===== config.mk =====
export PLATFORM = ihp-sg13g2
export DESIGN_NAME = secded2_128_scrub_ctrl
export DESIGN_NICKNAME = d
export VERILOG_FILES = /design/src/rtl/secded2_128_scrub_ctrl.sv
export SDC_FILE = /design/constraint.sdc
export NUM_CORES = 1
export LEC_CHECK = 0
export ABC_AREA = 1
export CAP_MARGIN = 10
export CELL_PAD_IN_SITES_DETAIL_PLACEMENT = 1
export CELL_PAD_IN_SITES_GLOBAL_PLACEMENT = 2
export CORE_AREA = 20 20 279 282
export CTS_CLUSTER_DIAMETER = 100
export DETAILED_ROUTE_END_ITERATION = 8
export DIE_AREA = 0 0 299 302
export DONT_BUFFER_PORTS = 1
export GPL_TIMING_DRIVEN = 0
export PLACE_DENSITY = 0.91
export SLEW_MARGIN = 25
export SYNTH_ARGS = -nofsm -noshare
export SYNTH_HDL_FRONTEND = slang
export SYNTH_SLANG_ARGS = --single-unit

===== constraint.sdc =====
create_clock -name clk -period 13 [get_ports clk]
set_input_delay 0 -clock clk [delete_from_list [all_inputs] [get_ports clk]]
set_output_delay 0 -clock clk [all_outputs]
set_load 0.01 [all_outputs]

===== src/rtl/secded2_128_scrub_ctrl.sv =====
`timescale 1ns/1ps
// secded2_128_scrub_ctrl
// Background scrubber for a 137-bit SECDED2 code-word memory. It reads every
// address in turn and hands each word to the external decoder. Words with a
// corrected single-bit error are re-encoded and written back. The block also
// keeps saturating error counters and remembers the first uncorrectable
// address seen since the last start.
module secded2_128_scrub_ctrl #(
  parameter int ADDR_W = 10,
  parameter int DEPTH  = 1024
) (
  input  logic              clk,
  input  logic              reset,
  input  logic              i_start,
  input  logic              i_cont,
  input  logic              i_mem_gnt,
  output logic [ADDR_W-1:0] o_mem_addr,
  output logic              o_mem_rd,
  input  logic [136:0]      i_mem_rdata,
  output logic              o_mem_wr,
  output logic [136:0]      o_mem_wdata,
  output logic [136:0]      o_dec_code,
  output logic              o_dec_en,
  input  logic [127:0]      i_dec_data,
  input  logic              i_dec_valid,
  input  logic              i_dec_corr,
  input  logic              i_dec_fatal,
  output logic [127:0]      o_enc_data,
  input  logic [136:0]      i_enc_code,
  output logic              o_busy,
  output logic              o_done,
  output logic [15:0]       o_corr_cnt,
  output logic [15:0]       o_fatal_cnt,
  output logic              o_fatal_flag,
  output logic [ADDR_W-1:0] o_fatal_addr
);

  typedef enum logic [2:0] {
    S_IDLE,
    S_REQ,
    S_RDWAIT,
    S_DEC,
    S_DWAIT,
    S_WB,
    S_NEXT,
    S_DONE
  } state_t;

  localparam logic [ADDR_W-1:0] LAST_ADDR = ADDR_W'(DEPTH - 1);
  localparam logic [15:0]       CNT_MAX   = 16'hFFFF;

  state_t state_q;
  state_t state_d;

  // A word is written back only when it was corrected; an uncorrectable
  // word (even if the decoder also flags it correctable) is left untouched.
  logic dec_needs_wb;
  assign dec_needs_wb = i_dec_corr && !i_dec_fatal;

  // Next-state decode and the memory/decoder strobes.
  // NOTE: every signal gets a default before the case so no path leaves one
  // unassigned; otherwise synthesis infers a latch.
  always_comb begin
    state_d  = state_q;
    o_mem_rd = 1'b0;
    o_mem_wr = 1'b0;
    o_dec_en = 1'b0;
    o_done   = 1'b0;
    case (state_q)
      S_IDLE:   if (i_start) state_d = S_REQ;
      S_REQ: begin
        // Strobe only while granted; a missing grant simply retries next cycle.
        o_mem_rd = i_mem_gnt;
        if (i_mem_gnt) state_d = S_RDWAIT;
      end
      S_RDWAIT: state_d = S_DEC;
      S_DEC: begin
        o_dec_en = 1'b1;
        state_d  = S_DWAIT;
      end
      S_DWAIT: begin
        if (i_dec_valid) state_d = dec_needs_wb ? S_WB : S_NEXT;
      end
      S_WB: begin
        o_mem_wr = i_mem_gnt;
        if (i_mem_gnt) state_d = S_NEXT;
      end
      S_NEXT:   state_d = (o_mem_addr == LAST_ADDR) ? S_DONE : S_REQ;
      S_DONE: begin
        o_done  = 1'b1;
        state_d = i_cont ? S_REQ : S_IDLE;
      end
      default:  state_d = S_IDLE;
    endcase
  end

  assign o_busy = (state_q != S_IDLE);

  // Write data is only meaningful in WB; keep the bus quiet otherwise.
  assign o_mem_wdata = (state_q == S_WB) ? i_enc_code : '0;

  // State register.
  // NOTE: sequential state uses non-blocking assignments so every flop
  // samples its inputs from before the clock edge, independent of block order.
  always_ff @(posedge clk or posedge reset) begin
    if (reset) state_q <= S_IDLE;
    else       state_q <= state_d;
  end

  // Address walk plus the code word / corrected data holding registers.
  always_ff @(posedge clk or posedge reset) begin
    if (reset) begin
      o_mem_addr <= '0;
      o_dec_code <= '0;
      o_enc_data <= '0;
    end else begin
      case (state_q)
        S_IDLE:   if (i_start) o_mem_addr <= '0;
        S_RDWAIT: o_dec_code <= i_mem_rdata;
        S_DWAIT:  if (i_dec_valid && dec_needs_wb) o_enc_data <= i_dec_data;
        S_NEXT:   if (o_mem_addr != LAST_ADDR) o_mem_addr <= o_mem_addr + 1'b1;
        S_DONE:   if (i_cont) o_mem_addr <= '0;
        default:  ;
      endcase
    end
  end

  // Error statistics: cleared by an accepted start and kept across
  // continuous-mode sweeps; counters stick at their maximum.
  always_ff @(posedge clk or posedge reset) begin
    if (reset) begin
      o_corr_cnt   <= '0;
      o_fatal_cnt  <= '0;
      o_fatal_flag <= 1'b0;
      o_fatal_addr <= '0;
    end else if (state_q == S_IDLE && i_start) begin
      o_corr_cnt   <= '0;
      o_fatal_cnt  <= '0;
      o_fatal_flag <= 1'b0;
      o_fatal_addr <= '0;
    end else if (state_q == S_DWAIT && i_dec_valid) begin
      if (i_dec_fatal) begin
        if (o_fatal_cnt != CNT_MAX) o_fatal_cnt <= o_fatal_cnt + 16'd1;
        if (!o_fatal_flag) begin
          o_fatal_flag <= 1'b1;
          o_fatal_addr <= o_mem_addr;
        end
      end else if (i_dec_corr) begin
        if (o_corr_cnt != CNT_MAX) o_corr_cnt <= o_corr_cnt + 16'd1;
      end
    end
  end

endmodule


=== Yosys cells after proc, flatten, opt, wreduce, memory -nomap -nowiden ===
Cells that the tools add are included.

* Flip-flop bits (word level): 321
* Bits of input ports: 410
* Output and inout bits: 460
* Logic and storage cells: 83

* $add $sub $neg: 3
* Eq/ne operators: 19
* Muxes and demuxes: 33
* Reductions and logical operators: 20

{| class="wikitable"
|+ Operator list
! cell !! number
|-
| two-way mux 16 bit || 9
|-
| two-way mux 137 bit || 1
|-
| two-way mux 10 bit || 7
|-
| adder 16 x 1 -> 16 bit (second input constant) || 2
|-
| != test 16 bit (second input constant) || 2
|-
| case mux 10 bit (3 select lines) || 1
|-
| case mux 3 bit (8 select lines) || 1
|-
| two-way mux 3 bit || 5
|-
| equality test 3 bit (second input constant) || 4
|-
| != test 2 bit (second input constant) || 6
|-
| AND reduction 4 bit || 3
|-
| adder 10 x 1 -> 10 bit (second input constant) || 1
|-
| equality test 10 bit (second input constant) || 1
|-
| != test 10 bit (second input constant) || 1
|-
| nonzero test 2 bit || 5
|-
| two-way mux 1 bit || 8
|-
| equality test 3 x 2 -> 1 bit (second input constant) || 2
|-
| AND reduction 3 bit || 2
|-
| nonzero test 3 bit || 2
|-
| logical AND 1 bit || 4
|-
| != test 2 x 1 -> 1 bit (second input constant) || 2
|-
| AND reduction 2 bit || 2
|-
| equality test 3 x 1 -> 1 bit (second input constant) || 1
|-
| logical NOT 3 bit || 1
|-
| 2 further kinds || 2
|}

=== Depth between registers and ports, before layout ===
* Depth in word-level cells: 6
* Mapped depth: 15
* Depth with buffers taken out: 14

=== Worst setup path before layout ===
OpenSTA, ideal clock, no wires.

* Kind: flip-flop to flip-flop
* Start: register o_fatal_cnt[0]
* End: register o_fatal_cnt[4]
* Data arrival time: 1,518 ps
* Slack: 11,364 ps
* Stages on the path, launching flop included: 15
* Period minus slack after synthesis: 1,636 ps
* Cell sequence: dfrbpq_1 nand2_2 nor3_2 nand2_2 nor2b_2 nand2_2 nor2b_2 nand3_1 nor3_2 nand3_1 nor3_1 nor2b_2 buf_8 nand2_1 nand2_2

* Cells in the longest elaborated chain, start to end: 5
* Elaborated cells between the ends (all ways): 8
* Those cells by class: 1 x add/sub; 1 x eq/ne; 4 x mux; 2 x reduce/logical

{| class="wikitable"
|+ Ends and longest elaborated chain
! what !! line !! source
|-
| start, declared || 33 || <nowiki>output logic [15:0] o_fatal_cnt,</nowiki>
|-
| start signal, assigned || 143 || <nowiki>if (o_fatal_cnt != CNT_MAX) o_fatal_cnt <= o_fatal_cnt + 16'd1;</nowiki>
|-
| adder 16 x 1 -> 16 bit || 143 ||
|-
| two-way mux 16 bit || 143 ||
|-
| two-way mux 16 bit || 142 || <nowiki>if (i_dec_fatal) begin</nowiki>
|-
| two-way mux 16 bit || 141 || <nowiki>end else if (state_q == S_DWAIT && i_dec_valid) begin</nowiki>
|-
| two-way mux 16 bit || 136 || <nowiki>end else if (state_q == S_IDLE && i_start) begin</nowiki>
|}

Parallel ways exist; a longest one is shown, timed or not. The select of a mux whose other input is x is not followed.
A chain may end at the register's enable or synchronous reset.

=== Worst setup path after layout ===
* Start: register o_fatal_cnt[0]
* End: register o_fatal_cnt[1]

The elaborated chain is that of the path after synthesis.

==> metrics.md <==
| Metric | Value |
|---|---|
| PnR worst setup slack | `10.76 ns` |
| Vias in the first global route | `11410` |
| Seq/Total Area, Yosys | `62.94%` |
| Largest net degree at the start of global routing | `11` |
| Compound-Gate Fraction of Synth Area | `1.256%` |
| Hold Crit Class | `in2reg` |
| Peak supply drop | `2.468 mV` |
| Multiplexer share of the synthesized area | `19.24%` |
| Bufs and invs on worst path | `2` |
| Post-Synthesis Cells | `1103` |
| Max cap viols | `0` |
| Max Slew Vio Count | `0` |
| Slowest stage delay, CP | `0.26 ns` |
| Critical Path Fanout Max | `8` |
| Critical hold path startpoint | `i_cont` |
| Routed via count | `11410` |
| Final Hold Vio Count | `0` |
| Global route overflow | `0` |
| Largest delay share family, worst path | `simple AND/OR/NAND/NOR gates` |
| CP Capture Type | `flip-flop` |
| Period utilization | `17.20%` |
| Top-area cell type share of the netlist area | `62.94%` |
| Post-route insts no fill | `1547` |
| Reg2reg end | `o_fatal_cnt[1]` |
| Synth Warn # | `1` |
| CORE AREA | `0.06650 mm^2` |
| WP data required | `13.20 ns` |
| Placed Cells | `1209` |
| Metal2 Routed Length | `51.30 mm` |
| Global-route wire length before repair | `127.0 mm` |
| Fin util | `49.15%` |
| Reg clk slew, reported paths | `0.03 ns` |
| Wirelength per Cell | `64.34 um` |
| Root buffer cell | `buf_8` |
| Buffer levels on the longest clock path | `3` |
| Unrepaired setup endpoints after global routing | `no` |
| Die Y | `302 um` |
| Hold Path Cell Cnt | `5` |
| FMAX | `447.3 MHz` |
| Metal4 wire len | `6.317 mm` |
| 1st-pass router iterations | `4` |
| CTS tree | `built` |
| Vias per cell | `7.373` |
| Antenna diode count | `0` |
| Reg-to-reg slack, setup | `10.76 ns` |
| Place WS | `10.76 ns` |
| Sink Count | `321` |
| Syn Nets | `1513` |
| Status | `finished clean` |
| P&R area growth vs syn | `30.83%` |
| I/O Buffers | `0` |
| Hold endpoint | `o_mem_addr[9]` |
| Xor/xnor share of the synthesized area | `0.05809%` |
| Final hold slack | `0.05174 ns` |
| Critical path, cell by cell | `nand2_2 -> nor3_2 -> nand2_2 -> nor2b_2 -> nand2_2 -> nor2b_2 -> nand3_1 -> nor3_2 -> nand3_1 -> nor2_2 -> nand2b_2 -> nand2_2 -> buf_16 -> buf_1 -> nand2_2 -> nand2_2` |
| R2r worst-path depth | `16` |
| Most frequent cell after synthesis | `dfrbpq_1` |
| Final Power | `3.975 mW` |
| Yosys cell types | `27` |
| Clock Skew | `0.01237 ns` |
| Max-fanout violation count | `0` |
| Num CTS Buffers | `50` |
| Initial drt markers | `776` |
| Share of post-route cells with drive strength above 1 | `7.240%` |
| Post-synthesis sequential element count | `321` |
| Synth top cells by count | `321 x dfrbpq_1, 265 x mux2_1, 139 x nor2b_1, 59 x nand2_1, 58 x inv_1` |
| Number of tapcells | `0` |
| Power Density | `121.6 mW/mm^2` |
| CTS-repair resized insts | `0` |
| Skew-Pair Late Insertion Delay | `0.32 ns` |
| DRT Wirelength | `99.53 mm` |
| Metal3 wire length | `41.35 mm` |
| # DRC | `0` |
| Die width | `299 um` |
| Post-synth top flop | `dfrbpq_1` |
| Crit path kind | `reg2reg` |
| Top post-synthesis cells by area | `dfrbpq_1 63%, mux2_1 19%, nor2b_1 5.0%` |
| Placer Congestion | `0.9479` |
| CP max-delay cell | `dfrbpq_1` |
| Initial core utilization | `37.57%` |
| Simple-Gate Fraction of Synth Area | `13.14%` |
| P_leak | `2271 nW` |
| # setup viols final | `0` |
| Initial antenna violation count | `1` |
| Worst path arrival time | `2.44 ns` |
| Cell Area, Synth | `0.02499 mm^2` |
| Final net count | `1950` |
| Actual slew at the worst max-slew pin | `0.4538 ns` |
| FF-to-FF Start | `o_fatal_cnt[0]` |
| Crit path time final | `2.236 ns` |
| Slew HR | `81.90%` |
| Ports | `870` |
| FP Rows | `68` |
| Setup TNS | `0 ns` |
| Synthesized area per cell | `22.65 um^2` |
| Crit-path most repeated cell | `nand2_2` |
| Cts hold-fix bufs | `254` |
| Post-CTS Setup Bufs | `0` |
| Largest family of logic cells by synthesized area | `multiplexers` |
| Dominant cell type by area after synthesis | `dfrbpq_1` |
| Htree depth | `3` |
| Gr usage total | `13.29%` |
| Fin area | `0.03269 mm^2` |
| ANT nets after route | `0` |
| Die area | `0.09030 mm^2` |
| DP HPWL | `70.18 mm` |
| Cell Area, Placed | `0.02576 mm^2` |
| Startpoint type of the worst setup path | `flip-flop` |
## cells in the final DEF (no fill, tap or decap), drive strengths merged
| cell | synthesis | final |
|---|---|---|
| nor2 | 35 | 35 |
| a221oi | 1 | 1 |
| buf | 58 | 229 |
| nand3 | 39 | 39 |
| dfrbpq | 321 | 321 |
| nand4 | 15 | 15 |
| dlygate4sd3 | 0 | 272 |
| nor3 | 22 | 22 |
| nor4 | 1 | 1 |
| mux2 | 265 | 265 |
| inv | 60 | 61 |
| nand2 | 95 | 95 |
| o21ai | 24 | 24 |
| a21oi | 9 | 9 |
| xnor2 | 1 | 1 |
| nor2b | 142 | 142 |
| nand2b | 15 | 15 |
## worst max-delay path by stage
stage / start / end / depth (start not counted)
3_5_place_dp: o_fatal_cnt[0] / o_fatal_cnt[5] / 16
3_3_place_gp: reset / o_fatal_addr[3] / 1
6_report: o_fatal_cnt[0] / o_fatal_cnt[1] / 16
4_1_cts: o_fatal_cnt[0] / o_fatal_cnt[5] / 16
5_1_grt: o_fatal_cnt[0] / o_fatal_cnt[6] / 16
2_1_floorplan: reset / o_corr_cnt[0] / 1
## flip-flops by register name, indices dropped and copies added, names as in the netlist
signal        flops
o_dec_code      137
o_fatal_cnt      16
o_fatal_flag      1
state_q           3
o_fatal_addr     10
o_enc_data      128
o_corr_cnt       16
o_mem_addr       10
## metal layers
metal / part of all wire [%] / global-route usage [%]
Metal2: 52 / 32.81
Metal3: 42 / 19.18
Metal4: 6.3 / 2.642
Metal5: 0.56 / 0.3075
## worst register-to-register path, delay by kind of cell, from the launching register on
kind / cells / stage delay (ns)
AND/OR/NAND/NOR: 14 / 1.53
flip-flops: 1 / 0.26
buffers and inverters: 2 / 0.33
## cell families after synthesis
group / after synthesis
XOR/XNOR: 1
AO/OA/AOI/OAI: 34
buffers and inverters: 118
AND/OR/NAND/NOR: 364
flip-flops: 321
multiplexers: 265
## report_power, final
part | switching [mW] | total (mW) | internal, mW
Clock | 0.324 | 0.922 | 0.596
Sequential | 0.413 | 2.36 | 1.95
Combinational | 0.324 | 0.694 | 0.370
## cell type report
cell class	count	area (um^2)
inverter	60	333.9
clock buffer	58	2435
timing repair buffer	385	5262
multi-input combinational	664	8419
buffer	58	508.0
fill	3972	33810
sequential	321	15730
clock inverter	1	5.443
(Power assumes the default switching activity.)
